--- src/rtl/fifo_pkg.sv ---
// Shared constants and helpers for the parametrised FIFO.
package fifo_pkg;

  localparam int FIFO_MODE_STD  = 0;
  localparam int FIFO_MODE_FWFT = 1;

  // Occupancy ranges over 0..DEPTH, so one bit more than the address is needed.
  function automatic int cnt_width(input int addr_w);
    return addr_w + 1;
  endfunction

endpackage

--- src/rtl/fifo_param_if.sv ---
// Producer/consumer handshake bundle for fifo_param; slave is the FIFO side.
interface fifo_param_if #(
  parameter int DATA_W = 4,
  parameter int ADDR_W = 3
);
  import fifo_pkg::*;

  localparam int CNT_W = cnt_width(ADDR_W);

  logic              wr_vld;
  logic [DATA_W-1:0] wr_data;
  logic              rd_vld;
  logic [DATA_W-1:0] rd_data;
  logic              wr_full;
  logic              rd_empty;
  logic [CNT_W-1:0]  count;
  logic              almost_full;
  logic              almost_empty;
  logic              err_clr;
  logic              wr_ovf;
  logic              rd_udf;

  modport master (
    output wr_vld, wr_data, rd_vld, err_clr,
    input  rd_data, wr_full, rd_empty, count, almost_full, almost_empty, wr_ovf, rd_udf
  );

  modport slave (
    input  wr_vld, wr_data, rd_vld, err_clr,
    output rd_data, wr_full, rd_empty, count, almost_full, almost_empty, wr_ovf, rd_udf
  );

endinterface

--- src/rtl/fifo_ram.sv ---
// Simple dual-port storage: synchronous write, asynchronous read, no reset.
module fifo_ram #(
  parameter int DATA_W = 4,
  parameter int ADDR_W = 3
) (
  input  logic              clk,
  input  logic              we_i,
  input  logic [ADDR_W-1:0] waddr_i,
  input  logic [DATA_W-1:0] wdata_i,
  input  logic [ADDR_W-1:0] raddr_i,
  output logic [DATA_W-1:0] rdata_o
);

  logic [DATA_W-1:0] mem_q [2**ADDR_W];

  always_ff @(posedge clk) begin
    if (we_i) mem_q[waddr_i] <= wdata_i;
  end

  assign rdata_o = mem_q[raddr_i];

endmodule

--- src/rtl/fifo_param.sv ---
// Parametrised single-clock FIFO with standard or first-word-fall-through output,
// occupancy count, almost flags and sticky overflow/underflow errors.
module fifo_param
  import fifo_pkg::*;
#(
  parameter int DATA_W    = 4,
  parameter int ADDR_W    = 3,
  parameter int MODE      = FIFO_MODE_STD,
  parameter int AFULL_TH  = (2**ADDR_W) - 2,
  parameter int AEMPTY_TH = 1
) (
  input logic         clk,
  input logic         rst_n,
  fifo_param_if.slave bus
);

  localparam int DEPTH = 2**ADDR_W;
  localparam int CNT_W = cnt_width(ADDR_W);
  localparam logic [ADDR_W:0] PTR_ONE = (ADDR_W+1)'(1);

  logic [ADDR_W:0]   wr_ptr_q, wr_ptr_d, rd_ptr_q, rd_ptr_d;
  logic [CNT_W-1:0]  count_q, count_d;
  logic [DATA_W-1:0] rd_data_q, rd_data_d;
  logic              wr_full_q, wr_full_d, rd_empty_q, rd_empty_d;
  logic              afull_q, afull_d, aempty_q, aempty_d;
  logic              ovf_q, ovf_d, udf_q, udf_d;
  logic              wr_acc, rd_acc, mem_empty, mem_we;
  logic [DATA_W-1:0] mem_rdata;

  fifo_ram #(.DATA_W(DATA_W), .ADDR_W(ADDR_W)) u_ram (
    .clk     (clk),
    .we_i    (mem_we),
    .waddr_i (wr_ptr_q[ADDR_W-1:0]),
    .wdata_i (bus.wr_data),
    .raddr_i (rd_ptr_q[ADDR_W-1:0]),
    .rdata_o (mem_rdata)
  );

  always_comb begin
    wr_acc    = bus.wr_vld && !wr_full_q;
    rd_acc    = bus.rd_vld && !rd_empty_q;
    mem_empty = (wr_ptr_q == rd_ptr_q);
    wr_ptr_d  = wr_ptr_q;
    rd_ptr_d  = rd_ptr_q;
    rd_data_d = rd_data_q;
    mem_we    = 1'b0;

    if (MODE == FIFO_MODE_FWFT) begin
      // The output register is the head word; memory only holds the words behind it.
      if (rd_acc) begin
        if (!mem_empty) begin
          rd_data_d = mem_rdata;
          rd_ptr_d  = rd_ptr_q + PTR_ONE;
          mem_we    = wr_acc;
        end else if (wr_acc) begin
          rd_data_d = bus.wr_data;
        end
      end else if (wr_acc) begin
        if (rd_empty_q) rd_data_d = bus.wr_data;
        else            mem_we    = 1'b1;
      end
    end else begin
      mem_we = wr_acc;
      if (rd_acc) begin
        rd_data_d = mem_rdata;
        rd_ptr_d  = rd_ptr_q + PTR_ONE;
      end
    end

    if (mem_we) wr_ptr_d = wr_ptr_q + PTR_ONE;

    // Flags come from the next-state count so they carry no extra cycle of lag.
    count_d    = count_q + CNT_W'(wr_acc) - CNT_W'(rd_acc);
    wr_full_d  = (count_d == CNT_W'(DEPTH));
    rd_empty_d = (count_d == '0);
    afull_d    = (count_d >= CNT_W'(AFULL_TH));
    aempty_d   = (count_d <= CNT_W'(AEMPTY_TH));
    ovf_d      = (bus.wr_vld && wr_full_q)  || (ovf_q && !bus.err_clr);
    udf_d      = (bus.rd_vld && rd_empty_q) || (udf_q && !bus.err_clr);
  end

  always_ff @(posedge clk or negedge rst_n) begin
    if (!rst_n) begin
      wr_ptr_q   <= '0;
      rd_ptr_q   <= '0;
      count_q    <= '0;
      rd_data_q  <= '0;
      wr_full_q  <= 1'b0;
      rd_empty_q <= 1'b1;
      afull_q    <= 1'b0;
      aempty_q   <= 1'b1;
      ovf_q      <= 1'b0;
      udf_q      <= 1'b0;
    end else begin
      wr_ptr_q   <= wr_ptr_d;
      rd_ptr_q   <= rd_ptr_d;
      count_q    <= count_d;
      rd_data_q  <= rd_data_d;
      wr_full_q  <= wr_full_d;
      rd_empty_q <= rd_empty_d;
      afull_q    <= afull_d;
      aempty_q   <= aempty_d;
      ovf_q      <= ovf_d;
      udf_q      <= udf_d;
    end
  end

  assign bus.rd_data      = rd_data_q;
  assign bus.count        = count_q;
  assign bus.wr_full      = wr_full_q;
  assign bus.rd_empty     = rd_empty_q;
  assign bus.almost_full  = afull_q;
  assign bus.almost_empty = aempty_q;
  assign bus.wr_ovf       = ovf_q;
  assign bus.rd_udf       = udf_q;

endmodule
--- src/flat_wrapper.sv ---
// flat-port wrapper written by rule: the top's interface ports become plain ports
module fifo_param_flat import fifo_pkg::*;
#(
  parameter int DATA_W    = 4,
  parameter int ADDR_W    = 3,
  parameter int MODE      = FIFO_MODE_STD,
  parameter int AFULL_TH  = (2**ADDR_W) - 2,
  parameter int AEMPTY_TH = 1
)
  (clk, rst_n, bus_wr_vld, bus_wr_data, bus_rd_vld, bus_err_clr, bus_rd_data, bus_wr_full, bus_rd_empty, bus_count, bus_almost_full, bus_almost_empty, bus_wr_ovf, bus_rd_udf);
  fifo_param_if #(.DATA_W(DATA_W), .ADDR_W(ADDR_W)) bus_i ();
  input logic clk;
  input logic rst_n;
  input wire logic [$bits(bus_i.wr_vld)-1:0] bus_wr_vld;
  input wire logic [$bits(bus_i.wr_data)-1:0] bus_wr_data;
  input wire logic [$bits(bus_i.rd_vld)-1:0] bus_rd_vld;
  input wire logic [$bits(bus_i.err_clr)-1:0] bus_err_clr;
  output wire logic [$bits(bus_i.rd_data)-1:0] bus_rd_data;
  output wire logic [$bits(bus_i.wr_full)-1:0] bus_wr_full;
  output wire logic [$bits(bus_i.rd_empty)-1:0] bus_rd_empty;
  output wire logic [$bits(bus_i.count)-1:0] bus_count;
  output wire logic [$bits(bus_i.almost_full)-1:0] bus_almost_full;
  output wire logic [$bits(bus_i.almost_empty)-1:0] bus_almost_empty;
  output wire logic [$bits(bus_i.wr_ovf)-1:0] bus_wr_ovf;
  output wire logic [$bits(bus_i.rd_udf)-1:0] bus_rd_udf;
  assign bus_i.wr_vld = bus_wr_vld;
  assign bus_i.wr_data = bus_wr_data;
  assign bus_i.rd_vld = bus_rd_vld;
  assign bus_i.err_clr = bus_err_clr;
  assign bus_rd_data = bus_i.rd_data;
  assign bus_wr_full = bus_i.wr_full;
  assign bus_rd_empty = bus_i.rd_empty;
  assign bus_count = bus_i.count;
  assign bus_almost_full = bus_i.almost_full;
  assign bus_almost_empty = bus_i.almost_empty;
  assign bus_wr_ovf = bus_i.wr_ovf;
  assign bus_rd_udf = bus_i.rd_udf;
  fifo_param #(.DATA_W(DATA_W), .ADDR_W(ADDR_W), .MODE(MODE), .AFULL_TH(AFULL_TH), .AEMPTY_TH(AEMPTY_TH)) u_core (.clk(clk), .rst_n(rst_n), .bus(bus_i));
endmodule
--- config.mk ---
export PLATFORM = asap7
export DESIGN_NAME = fifo_param_flat
export DESIGN_NICKNAME = d
export VERILOG_FILES = /design/src/rtl/fifo_pkg.sv /design/src/rtl/fifo_param_if.sv /design/src/rtl/fifo_ram.sv /design/src/rtl/fifo_param.sv /design/src/flat_wrapper.sv
export SDC_FILE = /design/constraint.sdc
export NUM_CORES = 1
export LEC_CHECK = 0
export BUFFER_PORTS_ARGS = -buffer_cell BUFx4_ASAP7_75t_R
export CORE_MARGIN = 2
export CORE_UTILIZATION = 45
export CORNER = WC
export DETAILED_ROUTE_END_ITERATION = 12
export PLACE_DENSITY = 0.68
export SETUP_SLACK_MARGIN = 20.0
export SYNTH_ARGS = -nofsm -noshare
export SYNTH_HDL_FRONTEND = slang
export SYNTH_SLANG_ARGS = --single-unit
--- constraint.sdc ---
# times in ps, capacitances in fF
create_clock -name clk -period 670 [get_ports clk]
set_input_delay 100.5 -clock clk [delete_from_list [all_inputs] [get_ports clk]]
set_output_delay 100.5 -clock clk [all_outputs]
set_load 1 [all_outputs]
--- asap7_excerpts/config.mk ---
# Some lines of asap7/config.mk
# A value set with ?= is a default, which the design's own settings replace.
export DONT_USE_CELLS          = *x1p*_ASAP7* *xp*_ASAP7*
export DONT_USE_CELLS          += SDF* ICG*
export IO_PLACER_H             ?= M4
export IO_PLACER_V             ?= M5
export MIN_ROUTING_LAYER       ?= M2
export MIN_CLK_ROUTING_LAYER   ?= M4
export MAX_ROUTING_LAYER       ?= M7
--- asap7_excerpts/tech.lef ---
# Some lines of asap7/lef/asap7_tech_1x_201209.lef
LAYER M1
  TYPE ROUTING ;
  DIRECTION VERTICAL ;
  PITCH 0.036 ;
  WIDTH 0.018 ;
END M1
LAYER M2
  TYPE ROUTING ;
  DIRECTION HORIZONTAL ;
  WIDTH 0.018 ;
  PITCH 0.045 0.036 ;
END M2
LAYER M3
  TYPE ROUTING ;
  DIRECTION VERTICAL ;
  PITCH 0.036 ;
  WIDTH 0.018 ;
END M3
LAYER M4
  TYPE ROUTING ;
  DIRECTION HORIZONTAL ;
  PITCH 0.048 ;
  WIDTH 0.024 ;
END M4
LAYER M5
  TYPE ROUTING ;
  DIRECTION VERTICAL ;
  PITCH 0.048 ;
  WIDTH 0.024 ;
END M5
LAYER M6
  TYPE ROUTING ;
  DIRECTION HORIZONTAL ;
  PITCH 0.064 ;
  WIDTH 0.032 ;
END M6
LAYER M7
  TYPE ROUTING ;
  DIRECTION VERTICAL ;
  PITCH 0.064 ;
  WIDTH 0.032 ;
  TYPE ROUTING ;
  DIRECTION VERTICAL ;
END M7
# Some lines of asap7/lef/asap7sc7p5t_28_R_1x_220121a.lef
SITE asap7sc7p5t
  CLASS CORE ;
  SIZE 0.054 BY 0.270 ;
END asap7sc7p5t
--- asap7_excerpts/setRC.tcl ---
# Some lines of asap7/setRC.tcl
# Resistance in kohm and capacitance in fF, per um of wire. Final timing uses extracted values instead.
set_layer_rc -layer M2 -resistance 4.62311E-02 -capacitance 1.84542E-01
set_layer_rc -layer M3 -resistance 3.63251E-02 -capacitance 1.53955E-01
set_layer_rc -layer M4 -resistance 2.03083E-02 -capacitance 1.89434E-01
set_layer_rc -layer M5 -resistance 1.93005E-02 -capacitance 1.71593E-01
set_layer_rc -layer M6 -resistance 1.18619E-02 -capacitance 1.76146E-01
set_layer_rc -layer M7 -resistance 1.25311E-02 -capacitance 1.47030E-01
set_wire_rc -signal -resistance 3.23151E-02 -capacitance 1.73323E-01
set_wire_rc -clock -resistance 5.13971E-02 -capacitance 1.44549E-01
--- asap7_excerpts/cells.lib ---
/* Parts of the Liberty data used for synthesis and timing (excerpt, values as in the source). It
   holds, for a selection of cell families, the type with the most total area after synthesis. It
   also covers part of the worst setup path after synthesis. Some of that path's arcs have their
   delay table, with only the index points near the path's slews and loads. Of an arc's conditions,
   only those that set its delay on the path are kept. Units and nominal conditions, the same in
   each file, are given once. Everything else is left out. */
/* asap7/lib/NLDM/asap7sc7p5t_AO_RVT_SS_nldm_211120.lib.gz */
library (asap7sc7p5t_AO_RVT_SS_nldm_211120) {
  delay_model : table_lookup;
  capacitive_load_unit (1,ff);
  leakage_power_unit : "1pW";
  time_unit : "1ps";
  voltage_unit : "1V";
  input_threshold_pct_fall : 50;
  input_threshold_pct_rise : 50;
  nom_temperature : 100;
  nom_voltage : 0.63;
  output_threshold_pct_fall : 50;
  output_threshold_pct_rise : 50;
  slew_lower_threshold_pct_fall : 10;
  slew_lower_threshold_pct_rise : 10;
  slew_upper_threshold_pct_fall : 90;
  slew_upper_threshold_pct_rise : 90;
  operating_conditions (PVT_0P63V_100C) {
    process : 1;
    temperature : 100;
    voltage : 0.63;
  }
  cell (AO33x2_ASAP7_75t_R) {
    area : 0.1458;
    leakage_power () {
      value : 2544.54;
    }
    pin (Y) {
      direction : output;
      function : "(A1 * A2 * A3) + (B1 * B2 * B3)";
    }
    pin (A1) {
      direction : input;
      capacitance : 0.457158;
      rise_capacitance : 0.454522;
      fall_capacitance : 0.457158;
    }
    pin (A2) {
      direction : input;
      capacitance : 0.395074;
      rise_capacitance : 0.395074;
      fall_capacitance : 0.392174;
    }
    pin (A3) {
      direction : input;
      capacitance : 0.428775;
      rise_capacitance : 0.428775;
      fall_capacitance : 0.424403;
    }
    pin (B1) {
      direction : input;
      capacitance : 0.49015;
      rise_capacitance : 0.49015;
      fall_capacitance : 0.490097;
    }
    pin (B2) {
      direction : input;
      capacitance : 0.432394;
      rise_capacitance : 0.432394;
      fall_capacitance : 0.427358;
    }
    pin (B3) {
      direction : input;
      capacitance : 0.453133;
      rise_capacitance : 0.453133;
      fall_capacitance : 0.447244;
    }
  }
}
/* asap7/lib/NLDM/asap7sc7p5t_INVBUF_RVT_SS_nldm_220122.lib.gz */
library (asap7sc7p5t_INVBUF_RVT_SS_nldm_211120) {
  lu_table_template (delay_template_7x7_x1) {
    variable_1 : input_net_transition;
    variable_2 : total_output_net_capacitance;
  }
  cell (BUFx6f_ASAP7_75t_R) {
    area : 0.1458;
    pin (Y) {
      direction : output;
      function : "A";
      timing () {
        related_pin : "A";
        timing_sense : positive_unate;
        timing_type : combinational;
        cell_fall (delay_template_7x7_x1) {
          index_1 ("20, 40");
          index_2 ("2.88, 5.76, 11.52");
          values ( \
            "28.8082, 32.1925, 37.8381", \
            "35.6888, 39.0962, 44.7122" \
          );
        }
      }
    }
    pin (A) {
      direction : input;
      capacitance : 1.11924;
      rise_capacitance : 1.11924;
      fall_capacitance : 1.11802;
    }
  }
}
/* asap7/lib/NLDM/asap7sc7p5t_OA_RVT_SS_nldm_211120.lib.gz */
library (asap7sc7p5t_OA_RVT_SS_nldm_211120) {
  lu_table_template (delay_template_7x7_x1) {
    variable_1 : input_net_transition;
    variable_2 : total_output_net_capacitance;
  }
  cell (OA211x2_ASAP7_75t_R) {
    area : 0.11664;
    pin (Y) {
      direction : output;
      function : "(A1 * B * C) + (A2 * B * C)";
      timing () {
        related_pin : "B";
        timing_sense : positive_unate;
        timing_type : combinational;
        when : "(A1 * A2 * C)";
        cell_fall (delay_template_7x7_x1) {
          index_1 ("10, 20");
          index_2 ("1.44, 2.88, 5.76");
          values ( \
            "54.3689, 60.5942, 70.3764", \
            "57.5715, 63.7942, 73.5612" \
          );
        }
      }
    }
    pin (A1) {
      direction : input;
      capacitance : 0.452518;
      rise_capacitance : 0.450054;
      fall_capacitance : 0.452518;
    }
    pin (A2) {
      direction : input;
      capacitance : 0.481403;
      rise_capacitance : 0.481403;
      fall_capacitance : 0.480953;
    }
    pin (B) {
      direction : input;
      capacitance : 0.364942;
      rise_capacitance : 0.364942;
      fall_capacitance : 0.359935;
    }
    pin (C) {
      direction : input;
      capacitance : 0.375156;
      rise_capacitance : 0.375156;
      fall_capacitance : 0.368269;
    }
  }
  cell (OA21x2_ASAP7_75t_R) {
    area : 0.10206;
    leakage_power () {
      value : 2495.68;
    }
    pin (Y) {
      direction : output;
      function : "(A1 * B) + (A2 * B)";
    }
    pin (A1) {
      direction : input;
      capacitance : 0.513005;
      rise_capacitance : 0.508331;
      fall_capacitance : 0.513005;
    }
    pin (A2) {
      direction : input;
      capacitance : 0.542924;
      rise_capacitance : 0.542924;
      fall_capacitance : 0.542145;
    }
    pin (B) {
      direction : input;
      capacitance : 0.531608;
      rise_capacitance : 0.531608;
      fall_capacitance : 0.525547;
    }
  }
}
/* asap7/lib/NLDM/asap7sc7p5t_SEQ_RVT_SS_nldm_220123.lib */
library (asap7sc7p5t_SEQ_RVT_SS_nldm_220123) {
  cell (DFFHQNx1_ASAP7_75t_R) {
    area : 0.2916;
    leakage_power () {
      value : 3148.24;
    }
    pin (QN) {
      direction : output;
      function : "IQN";
    }
    pin (CLK) {
      direction : input;
      capacitance : 0.446638;
      rise_capacitance : 0.446567;
      fall_capacitance : 0.446638;
    }
    pin (D) {
      direction : input;
      capacitance : 0.524726;
      rise_capacitance : 0.524726;
      fall_capacitance : 0.518657;
    }
    ff (IQN,IQNN) {
      clocked_on : "CLK";
      next_state : "!D";
    }
  }
}
/* asap7/lib/NLDM/asap7sc7p5t_SIMPLE_RVT_SS_nldm_211120.lib.gz */
library (asap7sc7p5t_SIMPLE_RVT_SS_nldm_211120) {
  lu_table_template (delay_template_7x7_x1) {
    variable_1 : input_net_transition;
    variable_2 : total_output_net_capacitance;
  }
  cell (AND2x2_ASAP7_75t_R) {
    area : 0.08748;
    pin (Y) {
      direction : output;
      function : "(A * B)";
      timing () {
        related_pin : "B";
        timing_sense : positive_unate;
        timing_type : combinational;
        cell_fall (delay_template_7x7_x1) {
          index_1 ("20, 40, 80");
          index_2 ("2.88, 5.76");
          values ( \
            "38.4094, 46.3877", \
            "45.5245, 53.4123", \
            "57.0897, 65.2995" \
          );
        }
      }
    }
    pin (A) {
      direction : input;
      capacitance : 0.447496;
      rise_capacitance : 0.447496;
      fall_capacitance : 0.437154;
    }
    pin (B) {
      direction : input;
      capacitance : 0.490388;
      rise_capacitance : 0.489888;
      fall_capacitance : 0.490388;
    }
  }
  cell (FAx1_ASAP7_75t_R) {
    area : 0.20412;
    pin (CON) {
      direction : output;
      function : "(!A * !B) + (!A * !CI) + (!B * !CI)";
    }
    pin (SN) {
      direction : output;
      function : "(A * B * !CI) + (A * !B * CI) + (!A * B * CI) + (!A * !B * !CI)";
      timing () {
        related_pin : "CI";
        timing_sense : non_unate;
        timing_type : combinational;
        cell_fall (delay_template_7x7_x1) {
          index_1 ("10, 20, 40");
          index_2 ("1.44, 2.88, 5.76");
          values ( \
            "79.6795, 123.472, 210.857", \
            "82.4697, 126.206, 213.681", \
            "87.9102, 131.954, 219.556" \
          );
        }
      }
    }
    pin (A) {
      direction : input;
      capacitance : 1.68142;
      rise_capacitance : 1.68142;
      fall_capacitance : 1.67812;
    }
    pin (B) {
      direction : input;
      capacitance : 1.83977;
      rise_capacitance : 1.83875;
      fall_capacitance : 1.83977;
    }
    pin (CI) {
      direction : input;
      capacitance : 1.3961;
      rise_capacitance : 1.3915;
      fall_capacitance : 1.3961;
    }
  }
  cell (NAND2x1_ASAP7_75t_R) {
    area : 0.08748;
    leakage_power () {
      value : 1019.9;
    }
    pin (Y) {
      direction : output;
      function : "(!A) + (!B)";
    }
    pin (A) {
      direction : input;
      capacitance : 0.924899;
      rise_capacitance : 0.924899;
      fall_capacitance : 0.89242;
    }
    pin (B) {
      direction : input;
      capacitance : 0.924444;
      rise_capacitance : 0.924352;
      fall_capacitance : 0.924444;
    }
  }
  cell (XNOR2x2_ASAP7_75t_R) {
    area : 0.16038;
    leakage_power () {
      value : 3279.96;
    }
    pin (Y) {
      direction : output;
      function : "(A * B) + (!A * !B)";
      timing () {
        related_pin : "B";
        timing_sense : negative_unate;
        timing_type : combinational;
        when : "!A";
        cell_rise (delay_template_7x7_x1) {
          index_1 ("20, 40");
          index_2 ("1.44, 2.88");
          values ( \
            "46.7809, 52.0103", \
            "52.4053, 57.6436" \
          );
        }
      }
    }
    pin (A) {
      direction : input;
      capacitance : 0.902191;
      rise_capacitance : 0.901377;
      fall_capacitance : 0.902191;
    }
    pin (B) {
      direction : input;
      capacitance : 0.858791;
      rise_capacitance : 0.858791;
      fall_capacitance : 0.773648;
    }
  }
}
# Word-level counts from Yosys, hierarchy flattened
# Memories as Yosys holds them, arrays and structs flattened. A register that Yosys moved wholly into a read port is not among the register bits.
# Cells that the tools add are included.
[classes] muxes=2 n_lt_le_gt_ge=2 div_mod_pow=0 n_mul=0 shift=0 addsub=4 bitwise_logic=0 eq_ne=1 n_reduce_logical=13
[ops] op="4-bit by 1-bit adder with 4-bit output (second input constant)" n=2
[ops] op="1-bit logical AND" n=6
[ops] op="4-bit by 1-bit adder with 4-bit output" n=1
[ops] op="4-bit equality test (second input constant)" n=1
[ops] op="4-bit by 3-bit greater-or-equal comparator with 1-bit output (second input constant)" n=1
[ops] op="4-bit by 1-bit less-or-equal comparator with 1-bit output (second input constant)" n=1
[ops] op="1-bit zero test" n=4
[ops] op="4-bit zero test" n=1
[ops] op="4-bit by 1-bit subtractor with 4-bit output" n=1
[ops] op="1-bit logical OR" n=2
[ops] op="1-bit 2-to-1 mux" n=2
[word_totals] in_bits=9 reg_bits=18 out_inout_bits=14 elab_cells=32 ram_bits=32 romBits=0 latchBits=0 n_memories=1
[mem_list] name="u_core.u_ram.mem_q" words=8 word_bits=4 rd=1 rd_clocked_by_memory_dff=1 write_ports=1 line="fifo_ram.sv:14" text="logic [DATA_W-1:0] mem_q [2**ADDR_W];"

# Logic depth before layout (Yosys ltp)
[depth] word_depth=5 mapped_depth=8 ltp_nobuf=7

# Hierarchy
# Synthesis repeated with hierarchy kept, for this count alone.
[unflattened] hier_cells=267 hier_area_um2=36.231
[modules_own_cells] mod="fifo_ram" n_inst=1 area_each_um2=22.030 cells_each=175
[modules_own_cells] mod="fifo_param" n_inst=1 area_each_um2=14.201 cells_each=92

# Worst setup path after synthesis
# OpenSTA, ideal clock, no wires.
[synth_path] kind="register to register" from="register u_core.rd_empty_q, in the netlist u_core.bus.rd_empty" to="register u_core.wr_full_q, in the netlist u_core.bus.wr_full" arrival_ps=478.2 path_buffers=1 slack_ps=181.2 synth_period_minus_slack_ps=488.8 setup_ps=10.6 stages_incl_launch_ff=8 cell_sequence="DFFASRHQNx1 -> AND2x2 -> XNOR2x2 -> AND3x1 -> FAx1 -> AND2x2 -> OA211x2 -> BUFx6f"
[synth_between] elab_chain_cells=4
[synth_rtl] item="from (decl)" line="fifo_param.sv:24" text="logic wr_full_q, wr_full_d, rd_empty_q, rd_empty_d;"
[synth_rtl] item="from (signal assigned)" line="fifo_param.sv:100" text="rd_empty_q <= rd_empty_d;"
[synth_rtl] item="1-bit zero test" line="fifo_param.sv:41" text="rd_acc = bus.rd_vld && !rd_empty_q;"
[synth_rtl] item="1-bit logical AND" line="fifo_param.sv:41"
[synth_rtl] item="4-bit by 1-bit subtractor with 4-bit output" line="fifo_param.sv:73" text="count_d = count_q + CNT_W'(wr_acc) - CNT_W'(rd_acc);"
[synth_rtl] item="4-bit equality test" line="fifo_param.sv:74" text="wr_full_d = (count_d == CNT_W'(DEPTH));"
[synth_rtl] item="named net u_core.wr_full_d" line="fifo_param.sv:24"
[synth_rtl] item="to (signal assigned)" line="fifo_param.sv:99" text="wr_full_q <= wr_full_d;"
[synth_rtl] item="to (decl)" line="fifo_param.sv:24"
# The timed path passes the listed nets, and every way through them passes these cells.
# A chain may end at the register's enable or synchronous reset.

# Final worst setup path
[layout_path] from="register u_core.rd_empty_q, in the netlist u_core.bus.rd_empty" to="register u_core.rd_empty_q, in the netlist u_core.bus.rd_empty"
[layout_between] elab_chain_cells=4
[layout_rtl] item="1-bit zero test" line="fifo_param.sv:41"
[layout_rtl] item="1-bit logical AND" line="fifo_param.sv:41"
[layout_rtl] item="4-bit by 1-bit subtractor with 4-bit output" line="fifo_param.sv:73"
[layout_rtl] item="4-bit zero test" line="fifo_param.sv:75" text="rd_empty_d = (count_d == '0);"
[layout_rtl] item="named net u_core.rd_empty_d" line="fifo_param.sv:24"
# The timed path passes the listed nets, and every way through them passes these cells.

# Cells and area after synthesis, for the excerpt's cell types
[synth_cell_usage] lib_cell="DFFHQNx1" n=32 total_area_um2=9.331
[synth_cell_usage] lib_cell="NAND2x1" n=65 total_area_um2=5.686
[synth_cell_usage] lib_cell="OA21x2" n=25 total_area_um2=2.552
[synth_cell_usage] lib_cell="AO33x2" n=8 total_area_um2=1.166
[synth_cell_usage] lib_cell="XNOR2x2" n=7 total_area_um2=1.123
[synth_cell_usage] lib_cell="BUFx6f" n=5 total_area_um2=0.729
[synth_cell_usage] lib_cell="AND2x2" n=7 total_area_um2=0.612
[synth_cell_usage] lib_cell="FAx1" n=1 total_area_um2=0.204
[synth_cell_usage] lib_cell="OA211x2" n=1 total_area_um2=0.117
[synth_cell_usage] lib_cell="types not in the excerpt (20)" n=103 total_area_um2=14.944
[synth_cell_usage] lib_cell="all cells" n=254 total_area_um2=36.465

# Worst setup path after synthesis, arc by arc
# OpenSTA, ideal clock, no wires.
[synth_launch] kind="register to register" launch_clk_at_ps=0.0
[synth_arcs] lib_cell="DFFASRHQNx1" pins="CLK to QN" edge_in_out="rise to fall" input_slew_ps=0.0 output_load_fF=2.52 cell_delay_ps=98.5 t_out_ps=98.5
[synth_arcs] lib_cell="AND2x2" pins="B to Y" edge_in_out="fall to fall" input_slew_ps=56.3 output_load_fF=3.50 cell_delay_ps=52.0 t_out_ps=150.5
[synth_arcs] lib_cell="XNOR2x2" pins="B to Y" edge_in_out="fall to rise" input_slew_ps=26.2 output_load_fF=1.29 cell_delay_ps=48.0 t_out_ps=198.4
[synth_arcs] lib_cell="AND3x1" pins="C to Y" edge_in_out="rise to rise" input_slew_ps=20.1 output_load_fF=1.39 cell_delay_ps=43.0 t_out_ps=241.4
[synth_arcs] lib_cell="FAx1" pins="CI to SN" edge_in_out="rise to fall" input_slew_ps=29.2 output_load_fF=1.96 cell_delay_ps=100.7 t_out_ps=342.1
[synth_arcs] lib_cell="AND2x2" pins="A to Y" edge_in_out="fall to fall" input_slew_ps=78.3 output_load_fF=1.37 cell_delay_ps=53.7 t_out_ps=395.8
[synth_arcs] lib_cell="OA211x2" pins="B to Y" edge_in_out="fall to fall" input_slew_ps=17.6 output_load_fF=1.12 cell_delay_ps=55.4 t_out_ps=451.2
[synth_arcs] lib_cell="BUFx6f" pins="A to Y" edge_in_out="fall to fall" input_slew_ps=22.9 output_load_fF=0.52 cell_delay_ps=27.0 t_out_ps=478.2
[synth_capture] arrival_ps=478.2 required_time_ps=659.4 slack_ps=181.2

==> summary.md <==
| Metric | Value |
|---|---|
| Outcome | finished, final reports clean |
| Headroom to the max-slew limit | 0.5150 |
| Fillers | 417 |
| Dpl ws | 156.2 ps |
| Post-synth top area cell | DFFHQNx1 |
| Cell area after synthesis | 36.47 µm² |
| Share of the synthesized area in the top cell type | 0.2559 |
| Die width | 13.00 µm |
| Post-synthesis xor/xnor area fraction | 0.03958 |
| Period utilization | 0.7430 |
| Final min period | around 500 ps |
| CP Launch Type | flip-flop |
| Post-CTS Setup Bufs | 0 |
| Yosys warns | 1 |
| Nets | 299 |
| DR vias/cell | 6.249 |
| Setup TNS | 0 ps |
| Post-synthesis sequential area ratio | 0.4638 |
| Grt total ovfl | 0 |
| Clk_skew | 13.10 ps |
| Endpoints failing hold | 0 |
| Main synth FF type | DFFHQNx1 |
| Peak Freq | about 2000 MHz |
| Initial DRC Count | 58 |
| Synth unique cells | 29 |
| First-pass GRT wire length | 984 µm |
| I/O pins | 23 |
| Static leakage | 0.3754 µW |
| Number of diodes | 0 |
| Register bit total from synthesis | 52 |
| H-tree depth | 2 |
| Worst Setup End Kind | flip-flop |
| Layout cell share with drive strength beyond 1 | 0.3103 |
| Asr flop ratio synth | 0.3846 |
| Reg area | 16.91 µm² |
| HP Class | primary input to async pin |
| Placed cells | 346 |
| HPWL after DPL | 466.9 µm |
| Routed length per instance | approximately 1.8 µm |
| Area Growth Syn to Fin | 11.47% |
| Vias in the first global route | around 2,000 |
| Pwr Density | 9093 mW/mm² |
| Simple-gate area share of the yosys netlist | 0.2491 |
| Initial DRT Pass Iterations | 4 |
| DIE AREA | 169.0 µm² |
| Clock latency on the worst-skew pair | 88 ps |
| Most frequent cells after synthesis | 65 x NAND2x1, 32 x DFFHQNx1, 25 x OA21x2, 23 x INVx1, 20 x DFFASRHQNx1 |
| Non-Filler Instances | 354 |
| Clk buf depth | 2 |
| Worst VDD drop | 1.758 mV |
| Synth Area per Inst | between 0.1 and 0.15 µm² |
| Final setup violation count | 0 |
| Port bufs | 22 |
| Core outline area | between 70 and 80 µm² |
| Critical path required time | 739 ps |
| DRC errors left | 0 |
| Row count | 32 |
| Worst flop-to-flop path startpoint | u_core.bus.rd_empty |
| Worst reg2reg path depth | 6 |
| GRT Util Overall | 0.04516 |
| CP max FO | 5 |
| Cells after Synth | approximately 250 |
| Slew Viols, Final | 0 |
| Vias | about 2,200 |
| R2r endpoint | u_core.bus.rd_empty |
| Adder-Cell Fraction of Synth Area | 0.005598 |
| Footprint of the multi-input gates | 17.03 µm² |
| Most common cell in the synthesized netlist | NAND2x1 |
| Largest net degree at the start of global routing | 21 |
| CTS-repair resized insts | 0 |
| Critical Path AT | ~570 ps |
| Leading post-synthesis cells by cell area | DFFHQNx1 26%, DFFASRHQNx1 21%, NAND2x1 16% |
| Clock root cell | BUFx2 |
| Clock sinks | 52 |
| Final setup margin | between 150 and 200 ps |
| R2r setup slk | 172 ps |
| Compound-Gate Fraction of Synth Area | 0.1727 |
| Final wirelength | 624 µm |
| Crit path kind | flip-flop to flip-flop |
| Clock slew at reported path FFs | between 70 and 80 ps |
| Largest family of logic cells by synthesized area | simple AND/OR/NAND/NOR gates |
| Worst-margin pin slew | around 160 ps |
| Total CTS buffers | 5 |
| # hold bufs at CTS | 0 |
| TritonCTS clock tree | built |
| Die H | 13.00 µm |
| Detail Route Antenna Nets | 0 |
| RePlAce Congestion | 0.5555 |
| Max Cap Viol | 0 |
| Initial Util | 0.4737 |
| RSZ-0062 raised after global routing | no |
## worst max-delay path: stages, from the launching register on
cell and delay [ps]:
DFFASRHQNx1 128, AND2x2 56, XNOR2x2 50, AND3x1 44, FAx1 99, AND2x2 51
AND4x2 51
## placed cells by master, fill, tap and decap left out, drive strengths merged
| cell type | instances |
|---|---|
| NAND2 | 66 |
| DFFHQN | 32 |
| BUF | 29 |
| INV | 26 |
| OA21 | 25 |
| DFFASRHQN | 20 |
| TIEHI | 20 |
| AO21 | 10 |
| NOR2 | 10 |
| AO33 | 8 |
| AND2 | 7 |
| XNOR2 | 7 |
| OA31 | 5 |
| OR3 | 5 |
| OR4 | 4 |
| AND3 | 2 |
| XOR2 | 2 |
| AND4 | 2 |
| OAI21 | 2 |
| AO22 | 2 |
| AND5 | 2 |
| NOR3 | 1 |
| OA211 | 1 |
| OR5 | 1 |
| FA | 1 |
## where the power goes
group	switching (µW)	internal (µW)	total, µW
Sequential	31.3	130	161
Clock	22.0	8.26	30.3
Combinational	77.6	101	178
Total	131	238	370
## how the worst max path moves through the flow
stage	start	cells after the start	end
2_1_floorplan	u_core.bus.rd_empty	7	u_core.bus.wr_full
3_3_place_gp	bus_rd_vld	7	u_core.bus.rd_empty
3_5_place_dp	bus_rd_vld	7	u_core.bus.wr_full
4_1_cts	u_core.bus.rd_empty	6	u_core.bus.rd_empty
5_1_grt	u_core.bus.rd_empty	6	u_core.bus.rd_empty
6_report	u_core.bus.rd_empty	6	u_core.bus.rd_empty
## metal layers
layer / track usage / wire, µm / vias to the layer above
M1: - / - / 884
M2: 0.1042 / 261 / 1215
M3: 0.08698 / 294 / 89
M4: 0.01594 / 46 / 24
M5: 0.01292 / 21 / 0
M6: 0 / 0 / 0
M7: 0 / 0 / -
## sequential cells by signal (all words and copies together), names as in the netlist
name	count
u_core.u_ram.mem_q	32
u_core.bus.count	4
u_core.bus.rd_data	4
u_core.rd_ptr_q	3
u_core.wr_ptr_q	3
u_core.bus.almost_empty	1
u_core.bus.almost_full	1
u_core.bus.rd_empty	1
u_core.bus.rd_udf	1
u_core.bus.wr_full	1
u_core.bus.wr_ovf	1
## logic make-up after synthesis
logic type | Yosys count
AND/OR/NAND/NOR | 100
AO/OA/AOI/OAI | 53
flip-flops | 52
buffers and inverters | 38
XOR/XNOR | 9
adder cells (fa/ha/maj) | 1
other | 1
## area by class of cell
| class | instances | area share |
|---|---|---|
| Timing Repair Buffer | 23 | 0.05703 |
| Clock inverter | 2 | 0.003587 |
| Tie cell | 20 | 0.02152 |
| Inverter | 24 | 0.02618 |
| Tap cell | 64 | 0.04591 |
| Clock buffer | 6 | 0.01076 |
| Multi-Input combinational cell | 163 | 0.4189 |
| Sequential cell | 52 | 0.4161 |
## metrics by stage
step / area [µm²] / util / hold WS (ps) / power [µW]
2_1_floorplan: 37.30 / - / 57.66 / 319.4
3_3_place_gp: 40.07 / 0.5205 / 98.92 / 341.5
3_5_place_dp: 40.07 / 0.5205 / 98.68 / 342.7
4_1_cts: 40.65 / 0.5280 / 9.061 / 371.2
5_1_grt: 40.65 / 0.5280 / 2.638 / 384.1
6_report: 40.65 / 0.5280 / 8.500 / 369.6
Power figures use the tool's default switching activity.
